The PDK used here is ASAP7 with modified .lib files: the timing, capacitance and power values were changed, while the .lef, .gds and wire RC files are unchanged. All results below are for the modified .lib, and differ from what the original PDK gives.

$ cat config.mk
export PLATFORM = asap7
export DESIGN_NAME = uart_tx_serializer
export DESIGN_NICKNAME = d
export VERILOG_FILES = /design/src/rtl/uart_tx_serializer.sv
export SDC_FILE = /design/constraint.sdc
export NUM_CORES = 1
export LEC_CHECK = 0
export BUFFER_PORTS_ARGS = -buffer_cell BUFx2_ASAP7_75t_R
export CELL_PAD_IN_SITES_DETAIL_PLACEMENT = 1
export CELL_PAD_IN_SITES_GLOBAL_PLACEMENT = 1
export CORE_MARGIN = 1
export CORE_UTILIZATION = 49
export CORNER = TC
export DETAILED_ROUTE_END_ITERATION = 8
export GPL_TIMING_DRIVEN = 0
export PLACE_DENSITY_LB_ADDON = 0.2
export SLEW_MARGIN = 20
export SYNTH_ARGS = -nofsm -noshare
export SYNTH_HDL_FRONTEND = slang
export SYNTH_SLANG_ARGS = --single-unit
export TC_NLDM_LIB_FILES = /design/modified/asap7sc7p5t_AO_RVT_TT_nldm_211120.lib /design/modified/asap7sc7p5t_INVBUF_RVT_TT_nldm_220122.lib /design/modified/asap7sc7p5t_OA_RVT_TT_nldm_211120.lib /design/modified/asap7sc7p5t_SIMPLE_RVT_TT_nldm_211120.lib /design/modified/asap7sc7p5t_SEQ_RVT_TT_nldm_220123.lib
$ cat constraint.sdc
# times in ps, capacitances in fF
create_clock -name clk -period 250 [get_ports clk]
set_input_delay 50 -clock clk [delete_from_list [all_inputs] [get_ports clk]]
set_output_delay 50 -clock clk [all_outputs]
set_load 1 [all_outputs]
$ cat src/rtl/uart_tx_serializer.sv
// UART transmit serializer: valid/ready byte FIFO feeding an LSB-first
// async-serial framer (start, data, optional parity, stop bits). Bit
// boundaries are paced by a single-cycle baud_tick enable in the clk domain.
module uart_tx_serializer #(
  parameter int DATA_BITS  = 8,
  parameter int FIFO_DEPTH = 4,
  parameter int PARITY     = 0,
  parameter int STOP_BITS  = 1
) (
  input  logic                          clk,
  input  logic                          clr_n,
  input  logic                          baud_tick,
  input  logic [DATA_BITS-1:0]          tx_data,
  input  logic                          tx_valid,
  output logic                          tx_ready,
  output logic                          tx,
  output logic                          busy,
  output logic [$clog2(FIFO_DEPTH):0]   fifo_count
);

  localparam int PTR_W = $clog2(FIFO_DEPTH);
  localparam int CNT_W = PTR_W + 1;
  localparam int BIT_W = $clog2(DATA_BITS);

  localparam logic [BIT_W-1:0] LAST_BIT  = BIT_W'(DATA_BITS - 1);
  localparam logic             LAST_STOP = 1'(STOP_BITS - 1);
  localparam logic [CNT_W-1:0] FULL_CNT  = CNT_W'(FIFO_DEPTH);

  typedef enum logic [2:0] {
    ST_IDLE,
    ST_START,
    ST_DATA,
    ST_PARITY,
    ST_STOP
  } state_t;

  // FIFO storage and bookkeeping
  logic [DATA_BITS-1:0] mem [FIFO_DEPTH];
  logic [PTR_W-1:0]     wr_ptr_reg;
  logic [PTR_W-1:0]     rd_ptr_reg;
  logic [CNT_W-1:0]     count_reg;
  logic                 push;
  logic                 pop;
  logic                 fifo_empty;
  logic [DATA_BITS-1:0] head;
  logic                 head_parity;

  // Framer state
  state_t               state_reg, state_next;
  logic [DATA_BITS-1:0] shift_reg, shift_next;
  logic [BIT_W-1:0]     bit_cnt_reg, bit_cnt_next;
  logic                 stop_cnt_reg, stop_cnt_next;
  logic                 parity_reg, parity_next;
  logic                 tx_reg, tx_next;

  assign fifo_empty  = (count_reg == '0);
  assign tx_ready    = (count_reg != FULL_CNT);
  assign push        = tx_valid && tx_ready;
  assign head        = mem[rd_ptr_reg];
  // Odd parity is the inverted data XOR; even (and unused) is the plain XOR.
  assign head_parity = (PARITY == 2) ? ~(^head) : (^head);

  assign tx         = tx_reg;
  assign busy       = (state_reg != ST_IDLE);
  assign fifo_count = count_reg;

  // FIFO data write; contents need no reset since the pointers define validity
  always_ff @(posedge clk) begin
    if (push) begin
      mem[wr_ptr_reg] <= tx_data;
    end
  end

  // FIFO pointers and occupancy; a simultaneous push and pop leaves count unchanged
  always_ff @(posedge clk or negedge clr_n) begin
    if (!clr_n) begin
      wr_ptr_reg <= '0;
      rd_ptr_reg <= '0;
      count_reg  <= '0;
    end else begin
      if (push) wr_ptr_reg <= wr_ptr_reg + 1'b1;
      if (pop)  rd_ptr_reg <= rd_ptr_reg + 1'b1;
      case ({push, pop})
        2'b10:   count_reg <= count_reg + 1'b1;
        2'b01:   count_reg <= count_reg - 1'b1;
        default: count_reg <= count_reg;
      endcase
    end
  end

  // Framer registers; tx idles high and returns high immediately on reset
  always_ff @(posedge clk or negedge clr_n) begin
    if (!clr_n) begin
      state_reg    <= ST_IDLE;
      shift_reg    <= '0;
      bit_cnt_reg  <= '0;
      stop_cnt_reg <= 1'b0;
      parity_reg   <= 1'b0;
      tx_reg       <= 1'b1;
    end else begin
      state_reg    <= state_next;
      shift_reg    <= shift_next;
      bit_cnt_reg  <= bit_cnt_next;
      stop_cnt_reg <= stop_cnt_next;
      parity_reg   <= parity_next;
      tx_reg       <= tx_next;
    end
  end

  // Next-state and line-bit selection; everything advances only on baud_tick
  always_comb begin
    state_next    = state_reg;
    shift_next    = shift_reg;
    bit_cnt_next  = bit_cnt_reg;
    stop_cnt_next = stop_cnt_reg;
    parity_next   = parity_reg;
    tx_next       = tx_reg;
    pop           = 1'b0;
    if (baud_tick) begin
      case (state_reg)
        ST_IDLE: begin
          tx_next = 1'b1;
          if (!fifo_empty) begin
            pop          = 1'b1;
            shift_next   = head;
            parity_next  = head_parity;
            bit_cnt_next = '0;
            tx_next      = 1'b0;
            state_next   = ST_START;
          end
        end
        ST_START: begin
          tx_next    = shift_reg[0];
          shift_next = shift_reg >> 1;
          state_next = ST_DATA;
        end
        ST_DATA: begin
          if (bit_cnt_reg == LAST_BIT) begin
            bit_cnt_next  = '0;
            stop_cnt_next = 1'b0;
            if (PARITY != 0) begin
              tx_next    = parity_reg;
              state_next = ST_PARITY;
            end else begin
              tx_next    = 1'b1;
              state_next = ST_STOP;
            end
          end else begin
            tx_next      = shift_reg[0];
            shift_next   = shift_reg >> 1;
            bit_cnt_next = bit_cnt_reg + 1'b1;
          end
        end
        ST_PARITY: begin
          tx_next       = 1'b1;
          stop_cnt_next = 1'b0;
          state_next    = ST_STOP;
        end
        ST_STOP: begin
          if (stop_cnt_reg == LAST_STOP) begin
            stop_cnt_next = 1'b0;
            // A queued byte starts immediately so frames run back-to-back.
            if (!fifo_empty) begin
              pop          = 1'b1;
              shift_next   = head;
              parity_next  = head_parity;
              bit_cnt_next = '0;
              tx_next      = 1'b0;
              state_next   = ST_START;
            end else begin
              tx_next    = 1'b1;
              state_next = ST_IDLE;
            end
          end else begin
            stop_cnt_next = stop_cnt_reg + 1'b1;
          end
        end
        default: begin
          tx_next    = 1'b1;
          state_next = ST_IDLE;
        end
      endcase
    end
  end

endmodule

$ cat asap7_excerpts/config.mk
# From asap7/config.mk (excerpt)
# A value set with ?= is a default, which the design's own settings replace.
export DONT_USE_CELLS          = *x1p*_ASAP7* *xp*_ASAP7*
export DONT_USE_CELLS          += SDF* ICG*
export MIN_ROUTING_LAYER       ?= M2
export MIN_CLK_ROUTING_LAYER   ?= M4
export MAX_ROUTING_LAYER       ?= M7
$ cat asap7_excerpts/tech.lef
# From asap7/lef/asap7_tech_1x_201209.lef (excerpt)
LAYER M2
  TYPE ROUTING ;
  DIRECTION HORIZONTAL ;
  WIDTH 0.018 ;
  PITCH 0.045 0.036 ;
END M2
LAYER M3
  TYPE ROUTING ;
  DIRECTION VERTICAL ;
  PITCH 0.036 ;
  WIDTH 0.018 ;
END M3
LAYER M4
  TYPE ROUTING ;
  DIRECTION HORIZONTAL ;
  PITCH 0.048 ;
  WIDTH 0.024 ;
END M4
LAYER M5
  TYPE ROUTING ;
  DIRECTION VERTICAL ;
  PITCH 0.048 ;
  WIDTH 0.024 ;
END M5
LAYER M6
  TYPE ROUTING ;
  DIRECTION HORIZONTAL ;
  PITCH 0.064 ;
  WIDTH 0.032 ;
END M6
LAYER M7
  TYPE ROUTING ;
  DIRECTION VERTICAL ;
  PITCH 0.064 ;
  WIDTH 0.032 ;
  TYPE ROUTING ;
  DIRECTION VERTICAL ;
END M7
# From asap7/lef/asap7sc7p5t_28_R_1x_220121a.lef (excerpt)
SITE asap7sc7p5t
  CLASS CORE ;
  SIZE 0.054 BY 0.270 ;
END asap7sc7p5t
$ cat asap7_excerpts/setRC.tcl
# From asap7/setRC.tcl (excerpt)
# Resistance in kohm and capacitance in fF, per um of wire. Final timing uses extracted values instead.
set_layer_rc -layer M2 -resistance 4.62311E-02 -capacitance 1.84542E-01
set_layer_rc -layer M3 -resistance 3.63251E-02 -capacitance 1.53955E-01
set_layer_rc -layer M4 -resistance 2.03083E-02 -capacitance 1.89434E-01
set_layer_rc -layer M5 -resistance 1.93005E-02 -capacitance 1.71593E-01
set_layer_rc -layer M6 -resistance 1.18619E-02 -capacitance 1.76146E-01
set_layer_rc -layer M7 -resistance 1.25311E-02 -capacitance 1.47030E-01
set_wire_rc -signal -resistance 3.23151E-02 -capacitance 1.73323E-01
set_wire_rc -clock -resistance 5.13971E-02 -capacitance 1.44549E-01
$ cat asap7_excerpts/modified/cells.lib
/* modified .lib: these are not the original PDK's values */
/* Excerpt of the modified library that the flow read. It holds, for a selection of cell families,
   the type with the most instances after synthesis (run 1). It also covers part of the worst setup
   path after synthesis (run 1). Some of that path's arcs have their delay table, with only the
   index points near the path's slews and loads. Where several tables fit an arc's edges, the
   slowest sets its delay; tables that set no delay on this path are left out. The other tables are
   samples, cut to their first index points. Units and nominal conditions, the same in each file,
   are given once. Everything else is left out. */
/* /design/modified/asap7sc7p5t_AO_RVT_TT_nldm_211120.lib (modified) */
library (asap7sc7p5t_AO_RVT_TT_nldm_211120) {
  delay_model : table_lookup;
  capacitive_load_unit (1,ff);
  leakage_power_unit : "1pW";
  time_unit : "1ps";
  voltage_unit : "1V";
  input_threshold_pct_fall : 50;
  input_threshold_pct_rise : 50;
  nom_voltage : 0.7;
  output_threshold_pct_fall : 50;
  output_threshold_pct_rise : 50;
  slew_lower_threshold_pct_fall : 10;
  slew_lower_threshold_pct_rise : 10;
  slew_upper_threshold_pct_fall : 90;
  slew_upper_threshold_pct_rise : 90;
  lu_table_template (delay_template_7x7_x1) {
    variable_1 : input_net_transition;
    variable_2 : total_output_net_capacitance;
  }
  power_lut_template (power_template_7x7_x1) {
    variable_1 : input_transition_time;
    variable_2 : total_output_net_capacitance;
  }
  cell (AO21x1_ASAP7_75t_R) {
    area : 0.08748;
    leakage_power () {
      value : 203.839;
    }
    pin (Y) {
      direction : output;
      function : "(A1 * A2) + (B)";
      timing () {
        related_pin : "A1";
        timing_sense : positive_unate;
        timing_type : combinational;
        cell_rise (delay_template_7x7_x1) {
          index_1 ("5, 10");
          index_2 ("0.72, 1.44, 2.88");
          values ( \
            "13.4628, 16.1052, 20.9067", \
            "14.3574, 16.9985, 21.7956" \
          );
        }
      }
      internal_power () {
        related_pin : "B";
        when : "(!A1 * !A2)";
        rise_power (power_template_7x7_x1) {
          index_1 ("5, 10, 20");
          index_2 ("0.72, 1.44, 2.88");
          values ( \
            "0.0919755, 0.0956647, 0.098685", \
            "0.0881899, 0.0916707, 0.094802", \
            "0.0844808, 0.0874143, 0.0913658" \
          );
        }
      }
    }
    pin (A1) {
      direction : input;
      capacitance : 0.44482;
    }
    pin (A2) {
      direction : input;
      capacitance : 0.456016;
    }
    pin (B) {
      direction : input;
      capacitance : 0.45659;
    }
  }
}
/* /design/modified/asap7sc7p5t_INVBUF_RVT_TT_nldm_220122.lib (modified) */
library (asap7sc7p5t_INVBUF_RVT_TT_nldm_211120) {
  lu_table_template (delay_template_7x7_x1) {
    variable_1 : input_net_transition;
    variable_2 : total_output_net_capacitance;
  }
  cell (BUFx12f_ASAP7_75t_R) {
    area : 0.26244;
    pin (Y) {
      direction : output;
      function : "A";
      timing () {
        related_pin : "A";
        timing_sense : positive_unate;
        timing_type : combinational;
        cell_fall (delay_template_7x7_x1) {
          index_1 ("10, 20, 40");
          index_2 ("5.76, 11.52, 23.04");
          values ( \
            "15.4032, 17.4151, 20.7785", \
            "18.3791, 20.3836, 23.7238", \
            "23.4505, 25.5212, 28.9536" \
          );
        }
      }
    }
    pin (A) {
      direction : input;
      capacitance : 2.64745;
    }
  }
  cell (BUFx2_ASAP7_75t_R) {
    area : 0.0729;
    leakage_power () {
      value : 185.539;
    }
    pin (Y) {
      direction : output;
      function : "A";
    }
    pin (A) {
      direction : input;
      capacitance : 0.603735;
    }
  }
  cell (INVx1_ASAP7_75t_R) {
    area : 0.04374;
    leakage_power () {
      value : 113.573;
    }
    pin (Y) {
      direction : output;
      function : "!A";
      timing () {
        related_pin : "A";
        timing_sense : negative_unate;
        timing_type : combinational;
        cell_rise (delay_template_7x7_x1) {
          index_1 ("5, 10, 20");
          index_2 ("0.72, 1.44");
          values ( \
            "5.38758, 7.67618", \
            "6.7855, 9.0604", \
            "9.0427, 11.9095" \
          );
        }
      }
    }
    pin (A) {
      direction : input;
      capacitance : 0.557935;
    }
  }
}
/* /design/modified/asap7sc7p5t_OA_RVT_TT_nldm_211120.lib (modified) */
library (asap7sc7p5t_OA_RVT_TT_nldm_211120) {
  lu_table_template (delay_template_7x7_x1) {
    variable_1 : input_net_transition;
    variable_2 : total_output_net_capacitance;
  }
  cell (OA211x2_ASAP7_75t_R) {
    area : 0.11664;
    leakage_power () {
      value : 438.895;
    }
    pin (Y) {
      direction : output;
      function : "(A1 * B * C) + (A2 * B * C)";
      timing () {
        related_pin : "B";
        timing_sense : positive_unate;
        timing_type : combinational;
        when : "(A1 * A2 * C)";
        cell_fall (delay_template_7x7_x1) {
          index_1 ("5, 10, 20");
          index_2 ("1.44, 2.88");
          values ( \
            "22.1067, 24.6324", \
            "23.2063, 25.7532", \
            "25.2856, 27.8202" \
          );
        }
      }
    }
    pin (A1) {
      direction : input;
      capacitance : 0.541782;
    }
    pin (A2) {
      direction : input;
      capacitance : 0.573768;
    }
    pin (B) {
      direction : input;
      capacitance : 0.437131;
    }
    pin (C) {
      direction : input;
      capacitance : 0.448944;
    }
  }
  cell (OAI21x1_ASAP7_75t_R) {
    area : 0.11664;
    pin (Y) {
      direction : output;
      function : "(!A1 * !A2) + (!B)";
      timing () {
        related_pin : "B";
        timing_sense : negative_unate;
        timing_type : combinational;
        when : "(!A1 * A2)";
        cell_rise (delay_template_7x7_x1) {
          index_1 ("5, 10");
          index_2 ("0.72, 1.44");
          values ( \
            "3.70672, 4.65043", \
            "4.78959, 5.81198" \
          );
        }
      }
    }
    pin (A1) {
      direction : input;
      capacitance : 1.23476;
    }
    pin (A2) {
      direction : input;
      capacitance : 1.05727;
    }
    pin (B) {
      direction : input;
      capacitance : 1.38827;
    }
  }
}
/* /design/modified/asap7sc7p5t_SIMPLE_RVT_TT_nldm_211120.lib (modified) */
library (asap7sc7p5t_SIMPLE_RVT_TT_nldm_211120) {
  lu_table_template (delay_template_7x7_x1) {
    variable_1 : input_net_transition;
    variable_2 : total_output_net_capacitance;
  }
  power_lut_template (power_template_7x7_x1) {
    variable_1 : input_transition_time;
    variable_2 : total_output_net_capacitance;
  }
  cell (AND3x1_ASAP7_75t_R) {
    area : 0.08748;
    leakage_power () {
      value : 170.284;
    }
    pin (Y) {
      direction : output;
      function : "(A * B * C)";
      timing () {
        related_pin : "A";
        timing_sense : positive_unate;
        timing_type : combinational;
        cell_rise (delay_template_7x7_x1) {
          index_1 ("5, 10, 20");
          index_2 ("0.72, 1.44, 2.88");
          values ( \
            "14.4561, 16.9525, 21.2218", \
            "15.3113, 17.8389, 22.0592", \
            "17.203, 19.6579, 23.9197" \
          );
        }
      }
    }
    pin (A) {
      direction : input;
      capacitance : 0.542575;
    }
    pin (B) {
      direction : input;
      capacitance : 0.508774;
    }
    pin (C) {
      direction : input;
      capacitance : 0.508107;
    }
  }
  cell (NAND2x1_ASAP7_75t_R) {
    area : 0.08748;
    leakage_power () {
      value : 121.343;
    }
    pin (Y) {
      direction : output;
      function : "(!A) + (!B)";
      timing () {
        related_pin : "A";
        timing_sense : negative_unate;
        timing_type : combinational;
        cell_rise (delay_template_7x7_x1) {
          index_1 ("5, 10, 20");
          index_2 ("0.72, 1.44");
          values ( \
            "6.95266, 8.93867", \
            "8.10197, 10.1532", \
            "10.553, 12.5655" \
          );
        }
      }
    }
    pin (A) {
      direction : input;
      capacitance : 0.861459;
    }
    pin (B) {
      direction : input;
      capacitance : 0.861588;
    }
  }
  cell (NOR2x1_ASAP7_75t_R) {
    area : 0.08748;
    leakage_power () {
      value : 156.74;
    }
    pin (Y) {
      direction : output;
      function : "(!A * !B)";
      timing () {
        related_pin : "A";
        timing_sense : negative_unate;
        timing_type : combinational;
        cell_rise (delay_template_7x7_x1) {
          index_1 ("5, 10");
          index_2 ("0.72, 1.44");
          values ( \
            "6.2674, 8.16202", \
            "7.28277, 9.19235" \
          );
        }
      }
      internal_power () {
        related_pin : "B";
        rise_power (power_template_7x7_x1) {
          index_1 ("5, 10, 20");
          index_2 ("0.72, 1.44");
          values ( \
            "0.221239, 0.225574", \
            "0.214224, 0.220896", \
            "0.209408, 0.212964" \
          );
        }
      }
    }
    pin (A) {
      direction : input;
      capacitance : 1.15156;
    }
    pin (B) {
      direction : input;
      capacitance : 1.16976;
    }
  }
  cell (OR3x1_ASAP7_75t_R) {
    area : 0.08748;
    leakage_power () {
      value : 164.973;
    }
    pin (Y) {
      direction : output;
      function : "(A) + (B) + (C)";
      timing () {
        related_pin : "C";
        timing_sense : positive_unate;
        timing_type : combinational;
        cell_fall (delay_template_7x7_x1) {
          index_1 ("10, 20");
          index_2 ("0.72, 1.44");
          values ( \
            "21.5148, 24.1764", \
            "23.0602, 25.7182" \
          );
        }
      }
    }
    pin (A) {
      direction : input;
      capacitance : 0.573764;
    }
    pin (B) {
      direction : input;
      capacitance : 0.53647;
    }
    pin (C) {
      direction : input;
      capacitance : 0.536748;
    }
  }
  cell (TIEHIx1_ASAP7_75t_R) {
    area : 0.04374;
    leakage_power () {
      value : 1.48185;
    }
    pin (H) {
      direction : output;
      function : "1";
    }
  }
  cell (XNOR2x2_ASAP7_75t_R) {
    area : 0.16038;
    leakage_power () {
      value : 314.594;
    }
    pin (Y) {
      direction : output;
      function : "(A * B) + (!A * !B)";
      timing () {
        related_pin : "A";
        timing_sense : positive_unate;
        timing_type : combinational;
        when : "B";
        cell_rise (delay_template_7x7_x1) {
          index_1 ("5, 10");
          index_2 ("1.44, 2.88");
          values ( \
            "14.3002, 16.7136", \
            "15.0542, 17.4673" \
          );
        }
      }
    }
    pin (A) {
      direction : input;
      capacitance : 0.84621;
    }
    pin (B) {
      direction : input;
      capacitance : 0.818103;
    }
  }
}
/* /design/modified/asap7sc7p5t_SEQ_RVT_TT_nldm_220123.lib (modified) */
library (asap7sc7p5t_SEQ_RVT_TT_nldm_220123) {
  lu_table_template (delay_template_7x7) {
    variable_1 : input_net_transition;
    variable_2 : total_output_net_capacitance;
  }
  power_lut_template (passive_power_template_7x1) {
    variable_1 : input_transition_time;
  }
  cell (DFFASRHQNx1_ASAP7_75t_R) {
    area : 0.37908;
    pin (QN) {
      direction : output;
      function : "IQN";
      timing () {
        related_pin : "CLK";
        timing_sense : non_unate;
        timing_type : rising_edge;
        cell_fall (delay_template_7x7) {
          index_1 ("5, 10");
          index_2 ("2.88, 5.76, 11.52");
          values ( \
            "79.9872, 95.9679, 121.689", \
            "82.045, 98.0257, 123.753" \
          );
        }
      }
    }
    pin (CLK) {
      direction : input;
      capacitance : 0.453641;
    }
    pin (D) {
      direction : input;
      capacitance : 0.550445;
    }
    pin (RESETN) {
      direction : input;
      capacitance : 0.724994;
    }
    pin (SETN) {
      direction : input;
      capacitance : 1.05786;
    }
    ff (IQN,IQNN) {
      clear : "!SETN";
      clocked_on : "CLK";
      next_state : "!D";
      preset : "!RESETN";
    }
  }
  cell (DFFHQNx1_ASAP7_75t_R) {
    area : 0.2916;
    leakage_power () {
      value : 608.803;
    }
    pin (QN) {
      direction : output;
      function : "IQN";
    }
    pin (CLK) {
      direction : input;
      capacitance : 0.465241;
      internal_power () {
        when : "(!D * !QN)";
        fall_power (passive_power_template_7x1) {
          index_1 ("5, 10");
          values ( \
            "0.556622, 0.553293" \
          );
        }
      }
    }
    pin (D) {
      direction : input;
      capacitance : 0.547646;
    }
    ff (IQN,IQNN) {
      clocked_on : "CLK";
      next_state : "!D";
    }
  }
}
# results with the modified .lib
## Use of the excerpt's cells after synthesis (run 1)

Cells by type:

| library cell | number | total area (um^2) |
|---|---|---|
| NOR2x1 | 42 | 3.674 |
| AO21x1 | 38 | 3.324 |
| INVx1 | 38 | 1.662 |
| DFFHQNx1 | 32 | 9.331 |
| DFFASRHQNx1 | 22 | 8.340 |
| NAND2x1 | 21 | 1.837 |
| OA211x2 | 19 | 2.216 |
| OR3x1 | 12 | 1.050 |
| AND3x1 | 8 | 0.700 |
| XNOR2x2 | 7 | 1.123 |
| BUFx2 | 5 | 0.364 |
| OAI21x1 | 4 | 0.467 |
| BUFx12f | 2 | 0.525 |
| TIEHIx1 | 1 | 0.044 |
| other types (12) | 39 | 3.995 |
| total | 290 | 38.652 |

## Slew, load and delay along the worst setup path after synthesis (run 1)

Ideal clock, no wire load.

| start of the path | value |
|---|---|
| kind | flip-flop to flip-flop |
| launch clock arrival | 0.0 ps |

Arc by arc:

| library cell | timing arc | edge in and out | input slew (ps) | fanout | load (fF) | arc delay (ps) | arrival at the output (ps) |
|---|---|---|---|---|---|---|---|
| DFFASRHQNx1 | CLK -> QN | rise -> fall | 0.0 | 4 | 3.50 | 81.4 | 81.4 |
| OR3x1 | A -> Y | fall -> fall | 50.1 | 3 | 1.85 | 31.5 | 112.9 |
| OR3x1 | C -> Y | fall -> fall | 15.0 | 1 | 0.43 | 21.2 | 134.1 |
| OA211x2 | B -> Y | fall -> fall | 8.4 | 1 | 2.65 | 25.0 | 159.1 |
| BUFx12f | A -> Y | fall -> fall | 12.4 | 8 | 10.81 | 17.9 | 177.0 |
| BUFx12f | A -> Y | fall -> fall | 10.0 | 10 | 6.07 | 15.5 | 192.5 |
| OAI21x1 | B -> Y | fall -> rise | 7.4 | 1 | 0.64 | 4.1 | 196.6 |
| OA21x2 | B -> Y | rise -> rise | 13.6 | 1 | 0.55 | 13.5 | 210.2 |

| at the end point | value |
|---|---|
| arrival time | 210.2 ps |
| data required time | 228.3 ps |
| setup slack | 18.1 ps |

# results with the modified .lib
==> results of run 1 <==
-- area by class of cell --
cell class | count | area (µm²)
plain buffers | 11 | 1.239
flip-flops and latches | 54 | 17.67
clock buffers | 5 | 0.3645
well taps | 64 | 1.866
clock inverters | 3 | 0.5395
inverters | 38 | 1.662
repair buffers | 42 | 3.281
fillers | 578 | 30.43
tie cells | 22 | 0.9623
multi-input cells | 186 | 18.04
-- worst max-delay path, delay by kind of cell, from the launching register on --
family | cells | cell delay, ps
buffers and inverters | 2 | 34
DFF | 1 | 98
AOI/OAI and AO/OA | 2 | 37
and+or+nand+nor | 3 | 60
-- cell families after synthesis --
| family | synth area share [%] |
|---|---|
| AOI/OAI and AO/OA | 20.60 |
| DFF | 45.72 |
| other | 0.1132 |
| buffers and inverters | 7.507 |
| xor gates and xnor gates | 3.320 |
| and+or+nand+nor | 22.75 |
-- repair_timing --
action,in CTS,in global routing
setup buffers,5,10
endpoints found under the hold margin,21,19
endpoints found under the setup margin,3,6
pin swaps,0,1
hold buffers,1,9
gates resized for setup,0,0
-- worst max-delay path by stage --
stage / to / slack (ps)
2_1_floorplan: tx$_DFFE_PN1P_ / 18
3_3_place_gp: shift_reg[7]$_DFFE_PN0P_ / 10
3_5_place_dp: mem[0][6]$_DFFE_PP_ / 5
4_1_cts: tx_ready / -4
5_1_grt: shift_reg[7]$_DFFE_PN0P_ / -3
6_report: shift_reg[7]$_DFFE_PN0P_ / 2
-- layout by cell type, fill, tap and decap left out, types with 8 or more instances in the layout --
master	count
TIEHIx1_ASAP7_75t_R	22
NOR2x1_ASAP7_75t_R	42
NAND2x1_ASAP7_75t_R	21
AND3x1_ASAP7_75t_R	8
AO21x2_ASAP7_75t_R	8
INVx1_ASAP7_75t_R	38
AO21x1_ASAP7_75t_R	38
BUFx3_ASAP7_75t_R	19
BUFx2_ASAP7_75t_R	37
DFFHQNx1_ASAP7_75t_R	32
DFFASRHQNx1_ASAP7_75t_R	22
OR3x1_ASAP7_75t_R	12
OA211x2_ASAP7_75t_R	19
OA21x2_ASAP7_75t_R	10
-- routing by layer --
metal  vias up  wire [µm]  track usage, %
M1        1068          -               -
M2        1479        296           16.33
M3          79        385           16.10
M4          21         36           1.805
M5           0         17           2.083
M6           0          0               0
M7           -          0               0
-- power breakdown --
part / switching, mW / internal, mW / total, mW / leakage (nW)
clock network: 0.0903 / 0.0297 / 0.120 / 1.40
logic: 0.358 / 0.482 / 0.840 / 37.7
registers: 0.113 / 0.457 / 0.569 / 29.4
total: 0.561 / 0.968 / 1.53 / 68.5
==> out/qor.csv, run 1 <==
metric;value;unit
fin_tns_setup;0;ps
cts_root_buffer;BUFx2_ASAP7_75t_R;
synth.distinct_cells;26;
final_antenna_net_count;0;
floorplan.die_area;118.4;µm²
hp-class;input port to register;
worstSetupPathType;register to register;
synthToLayoutAreaGrowth;18.03;%
worstHoldEndpoint;tx$_DFFE_PN1P_;
timing.critical_path.arrival;284;ps
report.power.total;1.530;mW
synth.top_cell.area_share;24.14;%
top_level_ports;18;
drc;0;
worstPathCellList;OR3x1 > OR3x1 > OA211x2 > BUFx12f > BUFx12f > NOR2x1 > AO21x2;
gp_congestion;0.5442;
layout.core_utilization;59.99;%
grt.total_usage;7.507;%
via_count_of_the_first_global_routing_pass;2504;
whs_path_depth;2;
final_period_minus_worst_setup_slack;248.4;ps
synth_most_common_cell;NOR2x1_ASAP7_75t_R;
vias;2647;
maxSlewHeadroom;71.66;%
synth_area_per_cell;0.1333;µm²
start_kind;register;
clk-insertion-delay-late;52;ps
hold_viol;0;
clock_tree.buffer_depth;2;
grt_pass1_wl;1147;µm
largest_register_ffs;32;
maxClockFrequency;4026;MHz
cts-htree-levels;2;
worst_r2r_startpoint;bit_cnt_reg[0]$_DFFE_PN0P_;
globalRoute.totalOverflow;0;
drtIter0Drc;80;
synth-main-ff-cell;DFFHQNx1_ASAP7_75t_R;
pin_count_of_the_biggest_net_entering_global_routing;23;
placeableCoreArea;76.05;µm²
die_w;10.88;µm
worst-slew-pin-transition;90.70;ps
r2r_end;shift_reg[7]$_DFFE_PN0P_;
netlist_instances;290;
synth.cell_area;38.65;µm²
routed_wl;735;µm
timing.max_cap.violations;0;
ys_ff_latch;54;
dpl_worst_slack;4.978;ps
cp_slowest_stage_delay;98;ps
die_height;10.88;µm
port_buffers;17;
avgViaCountPerCell;6.228;
place.detailed.hpwl;492;µm
finalNonFillerCells;425;
placed_cells_incl_taps;392;
count_of_inserted_antenna_diode_cells;0;
whs;4.543;ps
wire_per_inst;1.729;µm
yosysTopAreaCell;DFFHQNx1_ASAP7_75t_R;
ys.warnings.count;1;
synth-seq-area-share;45.72;%
cp_data_required_time;286;ps
post_dp_cell_area;42.68;µm²
outcome;complete, no violations;
post-route-worst-setup-slack;1.639;ps
ir_worst_vdd;7.763;mV
p_leak;68.49;nW
crit_fanout;10;
crit_start;bit_cnt_reg[0]$_DFFE_PN0P_;
r2r_setup_slack;2;ps
synth.top_cells.by_count;42 x NOR2x1_ASAP7_75t_R, 38 x AO21x1_ASAP7_75t_R, 38 x INVx1_ASAP7_75t_R, 32 x DFFHQNx1_ASAP7_75t_R, 22 x DFFASRHQNx1_ASAP7_75t_R;
tritoncts;done;
final-setup-viol-count;0;
crit_path_top_delay_cell;DFFASRHQNx1_ASAP7_75t_R;
layout-drive-gt1-share;31.86;%
slew_violations;0;
start_util;50.83;%
endpoint_kind;register;
placement_rows;32;
power_density;33530;mW/mm²
min_from;baud_tick;
drt_pre_antenna_iters;2;
clkSinkCount;54;
finish.net_count;372;
worst_setup_hold_path_clk_slew;46;ps
ys_top_cells_by_area;DFFHQNx1_ASAP7_75t_R 24%, DFFASRHQNx1_ASAP7_75t_R 22%, NOR2x1_ASAP7_75t_R 9.5%, AO21x1_ASAP7_75t_R 8.6%, OA211x2_ASAP7_75t_R 5.7%;
postLayoutCellArea;45.62;µm²
worst_r2r_path_depth;7;
cts-buffers-inserted;5;
clock_skew;6.240;ps
asyncSetResetFlopFracSynth;40.74;%
layout_worst_path_cycle_share;99.34;%
Note: power is estimated with default switching activity, not from simulation.
==> run 2: changes to the inputs <==
- SETUP_SLACK_MARGIN: default -> 10.0
# results with the modified .lib
==> out/qor.csv, run 2 (synthesized netlist as in run 1, its figures left out) <==
metric;value;unit;change
dr_wl_m3;390;µm;was 385 µm
worst_setup_hold_path_clk_slew;46;ps;about the same
cp_data_required_time;286;ps;about the same
outcome;complete, no violations;;unchanged
pin_count_of_the_biggest_net_entering_global_routing;23;;unchanged
wire_per_inst;1.711;µm;was 1.729 µm
power_density;33860;mW/mm²;was 33530 mW/mm²
final_period_minus_worst_setup_slack;243.4;ps;was 248.4 ps
maxSlewHeadroom;71.72;%;was 71.66%
worst_r2r_path_depth;7;;unchanged
placement_rows;32;;unchanged
placeableCoreArea;76.05;µm²;unchanged
postLayoutCellArea;46.50;µm²;was 45.62 µm²
endpoint_kind;register;;unchanged
via_count_of_the_first_global_routing_pass;2548;;was 2504
p_leak;69.81;nW;was 68.49 nW
avgViaCountPerCell;6.238;;was 6.228
top_level_ports;18;;unchanged
wl_m2;290;µm;was 296 µm
clock_tree.buffer_depth;2;;unchanged
drt_pre_antenna_iters;4;;was 2
hp-class;input port to register;;unchanged
start_kind;register;;unchanged
layout-drive-gt1-share;33.42;%;was 31.86%
timing.critical_path.arrival;279;ps;was 284 ps
cts_root_buffer;BUFx2_ASAP7_75t_R;;unchanged
layout_worst_path_cycle_share;97.34;%;was 99.34%
layout.core_utilization;61.14;%;was 59.99%
timing.max_cap.violations;0;;unchanged
floorplan.die_area;118.4;µm²;unchanged
worst_r2r_startpoint;fifo_count[1]$_DFFE_PN0P_;;was bit_cnt_reg[0]$_DFFE_PN0P_
die_height;10.88;µm;unchanged
maxClockFrequency;4109;MHz;was 4026 MHz
hold_viol;0;;unchanged
ir_worst_vdd;8.174;mV;was 7.763 mV
slew_violations;0;;unchanged
count_of_inserted_antenna_diode_cells;0;;unchanged
r2r_setup_slack;7;ps;was 2 ps
worstSetupPathType;register to register;;unchanged
drtIter0Drc;75;;was 80
routed_wl;739;µm;was 735 µm
cts-buffers-inserted;5;;unchanged
crit_end;shift_reg[1]$_DFFE_PN0P_;;was shift_reg[7]$_DFFE_PN0P_
place.detailed.hpwl;492;µm;unchanged
start_util;50.83;%;unchanged
whs_path_depth;2;;unchanged
drc;0;;unchanged
vias;2695;;was 2647
fin_tns_setup;0;ps;unchanged
die_w;10.88;µm;unchanged
layout.cells.most_common;NOR2x1_ASAP7_75t_R;;unchanged
finish.net_count;379;;was 372
final_antenna_net_count;0;;unchanged
port_buffers;17;;unchanged
clkSinkCount;54;;unchanged
r2r_end;shift_reg[1]$_DFFE_PN0P_;;was shift_reg[7]$_DFFE_PN0P_
grt_setup_unrepaired;true;;
cts-htree-levels;2;;unchanged
final-setup-viol-count;0;;unchanged
crit_fanout;6;;was 10
grt.total_usage;7.696;%;was 7.507%
largest_register_ffs;32;;unchanged
clk-insertion-delay-late;52;ps;about the same
grt_pass1_wl;1178;µm;was 1147 µm
globalRoute.totalOverflow;0;;unchanged
clock_skew;6.060;ps;was 6.240 ps
worst-slew-pin-transition;90.49;ps;was 90.70 ps
gp_congestion;0.5442;;unchanged
crit_start;fifo_count[1]$_DFFE_PN0P_;;was bit_cnt_reg[0]$_DFFE_PN0P_
post_dp_cell_area;42.68;µm²;unchanged
tritoncts;done;;unchanged
layout.cells.most_common_list;42 x NOR2x1_ASAP7_75t_R, 38 x INVx1_ASAP7_75t_R, 38 x AO21x1_ASAP7_75t_R;;unchanged
synthToLayoutAreaGrowth;20.29;%;was 18.03%
routed-wl-m4;42;µm;was 36 µm
run 2: cell count changes in the layout (fill, tap and decap cells not counted):
cell / before / now
BUFx2_ASAP7_75t_R: 37 / 36
BUFx3_ASAP7_75t_R: 19 / 23
BUFx4_ASAP7_75t_R: 0 / 1
NAND2x1_ASAP7_75t_R: 21 / 20
BUFx6f_ASAP7_75t_R: 0 / 3
NAND2x2_ASAP7_75t_R: 0 / 1
run 2: per-stage QoR:
step	hold slack [ps]	cells	power, mW	worst slack (ps)
floorplan	18.27	311	1.270	18.13
global placement	56.30	392	1.361	10.43
detailed placement	56.37	392	1.373	4.978
CTS	0.5325	414	1.527	6.652
global route	1.638	432	1.634	0.4621
finish	3.922	432	1.574	6.649
run 2: worst min-delay path by stage:
stage	startpoint	endpoint
3_5_place_dp	clr_n	wr_ptr_reg[0]$_DFFE_PN0P_
6_report	baud_tick	tx$_DFFE_PN1P_
5_1_grt	baud_tick	tx$_DFFE_PN1P_
4_1_cts	tx_data[2]	mem[2][2]$_DFFE_PP_
3_3_place_gp	clr_n	fifo_count[0]$_DFFE_PN0P_
2_1_floorplan	clr_n	tx$_DFFE_PN1P_
run 2: final cells by class:
| class | count | area (µm²) |
|---|---|---|
| fill | 580 | 29.55 |
| multi-input combinational | 186 | 18.09 |
| sequential | 54 | 17.67 |
| timing repair buffer | 49 | 4.097 |
| tap | 64 | 1.866 |
| inverter | 38 | 1.662 |
| buffer | 11 | 1.239 |
| tie | 22 | 0.9623 |
| clock inverter | 3 | 0.5395 |
| clock buffer | 5 | 0.3645 |
run 2: critical path, stage by stage, from the launching register on:
cell,delay [ps]
DFFASRHQNx1_ASAP7_75t_R,93
BUFx3_ASAP7_75t_R,26
NAND3x1_ASAP7_75t_R,16
AND3x1_ASAP7_75t_R,18
OA211x2_ASAP7_75t_R,19
BUFx12f_ASAP7_75t_R,16
BUFx4_ASAP7_75t_R,22
AO21x2_ASAP7_75t_R,16
run 2: power by group:
group | switching [mW] | internal (mW)
clock network | 0.0909 | 0.0297
logic | 0.382 | 0.517
registers | 0.0985 | 0.457
total | 0.571 | 1.00
run 2: repair_timing:
item                       in CTS  in global routing
resized for setup               0                  4
pin swaps                       0                  3
cloned                          0                  1
hold buffers                    1                  9
setup endpoints to repair      44                 12
setup buffers                  13                  8
hold endpoints to repair       21                 19
run 2: metal layers:
layer	track usage (%)	part of all wire, %
M7	0	0
M6	0	0
M5	2.083	2.2
M4	1.839	5.7
M3	16.46	53
M2	16.85	39
==> run 3: changes to the inputs <==
- clock period: 250 -> 260 ps (I/O delays scaled with it)
# results with the modified .lib
==> out/qor.csv, run 3 (synthesized netlist as in run 1, its figures left out) <==
metric;value;unit;change
worst-slew-pin-transition;93.06;ps;was 90.49 ps
crit_start;state_reg[1]$_DFFE_PN0P_;;was fifo_count[1]$_DFFE_PN0P_
cts_resized;0;;unchanged
busiest_layer;M2;;unchanged
combinationalPowerShare;54.7;%;was 57.1%
outcome;complete, no violations;;unchanged
placeableCoreArea;76.05;µm²;unchanged
r2r_setup_slack;11;ps;was 7 ps
grt_setup_unrepaired;true;;unchanged
cp_slowest_stage_delay;94;ps;was 93 ps
endpoint_kind;register;;unchanged
drt_pre_antenna_iters;4;;unchanged
top_level_ports;18;;unchanged
routed_wl;718;µm;was 739 µm
clkSinkCount;54;;unchanged
worstSetupPathType;register to register;;unchanged
final_antenna_net_count;0;;unchanged
timing.critical_path.mode_cell;BUFx12f_ASAP7_75t_R;;
gp_congestion;0.5442;;unchanged
slew_violations;0;;unchanged
clock_skew;6.424;ps;was 6.060 ps
r2r_end;shift_reg[7]$_DFFE_PN0P_;;was shift_reg[1]$_DFFE_PN0P_
power_report.internal_total;929.4;µW;was 1.003 mW
layout_worst_path_cycle_share;95.84;%;was 97.34%
globalRoute.totalOverflow;0;;unchanged
die_height;10.88;µm;unchanged
worst_setup_hold_path_clk_slew;47;ps;was 46 ps
maxClockFrequency;4013;MHz;was 4109 MHz
share_clk_of_total_power;7.9;%;was 7.7%
worst_r2r_startpoint;state_reg[1]$_DFFE_PN0P_;;was fifo_count[1]$_DFFE_PN0P_
via_count_of_the_first_global_routing_pass;2508;;was 2548
timing.max_cap.violations;0;;unchanged
fin_tns_setup;0;ps;unchanged
layout.cells.most_common_list;42 x NOR2x1_ASAP7_75t_R, 38 x INVx1_ASAP7_75t_R, 38 x AO21x1_ASAP7_75t_R;;unchanged
grt.total_usage;7.508;%;was 7.696%
net-switching-power;538.1;µW;was 571.0 µW
finish.net_count;362;;was 379
count_of_inserted_antenna_diode_cells;0;;unchanged
switching_share;36.67;%;was 36.27%
clock_tree.buffer_depth;2;;unchanged
maxSlewHeadroom;70.92;%;was 71.72%
drc;0;;unchanged
finalNonFillerCells;415;;was 432
whs;2.519;ps;was 3.922 ps
start_util;50.83;%;unchanged
power_density;32700;mW/mm²;was 33860 mW/mm²
largest_register_ffs;32;;unchanged
final-setup-viol-count;0;;unchanged
cts_root_buffer;BUFx2_ASAP7_75t_R;;unchanged
vias;2597;;was 2695
wire_per_inst;1.730;µm;was 1.711 µm
avgViaCountPerCell;6.258;;was 6.238
clk-insertion-delay-late;52;ps;about the same
hp-class;input port to asynchronous set/reset pin;;was input port to register
worstPathCellList;BUFx3 > XOR2x2 > AND2x4 > OA211x2 > BUFx12f > BUFx12f > NOR2x1 > AO21x2;;was BUFx3 > NAND3x1 > AND3x1 > OA211x2 > BUFx12f > BUFx4 > AO21x2
cp_data_required_time;296;ps;was 286 ps
pin_count_of_the_biggest_net_entering_global_routing;23;;unchanged
place.detailed.hpwl;492;µm;unchanged
hold_viol;0;;unchanged
die_w;10.88;µm;unchanged
placement_rows;32;;unchanged
layout.cells.most_common;NOR2x1_ASAP7_75t_R;;unchanged
synthToLayoutAreaGrowth;16.11;%;was 20.29%
crit_fanout;10;;was 6
critical-path-top-delay-family;flip-flops;;unchanged
tritoncts;done;;unchanged
report.power.total;1.468;mW;was 1.574 mW
timing.critical_path.arrival;285;ps;was 279 ps
floorplan.die_area;118.4;µm²;unchanged
worstPathBufferInverterCount;3;;unchanged
placed_cells_incl_taps;392;;unchanged
final_period_minus_worst_setup_slack;249.2;ps;was 243.4 ps
m2_usage;16.43;%;was 16.85%
grt.m3_usage;16.02;%;was 16.46%
port_buffers;17;;unchanged
worst_r2r_path_depth;8;;was 7
cts-buffers-inserted;5;;unchanged
drtIter0Drc;67;;was 75
p_leak;67.37;nW;was 69.81 nW
layout-drive-gt1-share;29.91;%;was 33.42%
start_kind;register;;unchanged
crit_path_top_delay_cell;DFFASRHQNx1_ASAP7_75t_R;;unchanged
ir_worst_vdd;7.451;mV;was 8.174 mV
grt_pass1_wl;1148;µm;was 1178 µm
groute.layer.m4.usage;1.805;%;was 1.839%
layout.core_utilization;59.01;%;was 61.14%
cts-htree-levels;2;;unchanged
power.sequential.fraction;37.4;%;was 35.3%
run 3: layout make-up:
cell class | instances | area, µm²
Buffer | 11 | 1.239
Clock buffer | 5 | 0.3645
Clock inverter | 3 | 0.5395
Fill cell | 564 | 31.17
Inverter | 38 | 1.662
Multi-Input combinational cell | 186 | 18.04
Sequential cell | 54 | 17.67
Tap cell | 64 | 1.866
Tie cell | 22 | 0.9623
Timing Repair Buffer | 32 | 2.537
run 3: power groups by stage:
stage / Sequential, mW / Clock, mW / Combinational (mW)
finish: 0.548 / 0.116 / 0.803
detailed placement: 0.575 / 0 / 0.745
global route: 0.558 / 0.123 / 0.842
floorplan: 0.560 / 0 / 0.661
global placement: 0.573 / 0 / 0.735
CTS: 0.556 / 0.117 / 0.773
run 3: worst max path at each step:
stage	endpoint	slack [ps]	cells after the start
finish	shift_reg[7]$_DFFE_PN0P_	11	8
floorplan	tx$_DFFE_PN1P_	28	7
global route	shift_reg[7]$_DFFE_PN0P_	8	7
CTS	tx_ready	4	3
global placement	shift_reg[7]$_DFFE_PN0P_	20	7
detailed placement	mem[0][6]$_DFFE_PP_	15	6
run 3: timing repair:
item | 4_1_cts | 5_1_grt
hold buffers | 1 | 0
setup buffers | 5 | 9
pin swaps | 0 | 1
hold endpoints to repair | 21 | 0
endpoints found under the setup margin | 3 | 6
run 3: metrics by stage:
step                setup WS [ps]  area (µm²)
detailed placement          14.98       42.68
finish                      10.81       44.88
global route                7.503       44.88
CTS                         4.433       44.09
global placement            20.43       42.68
floorplan                   28.13       39.57
run 3: routing by layer:
layer  vias up  part of all wire [%]  wire length, µm
M5           0                   2.5               18
M6           0                     0                0
M1        1048                     -                -
M2        1454                    40              284
M4          21                   5.3               38
M3          74                    53              378
M7           -                     0                0
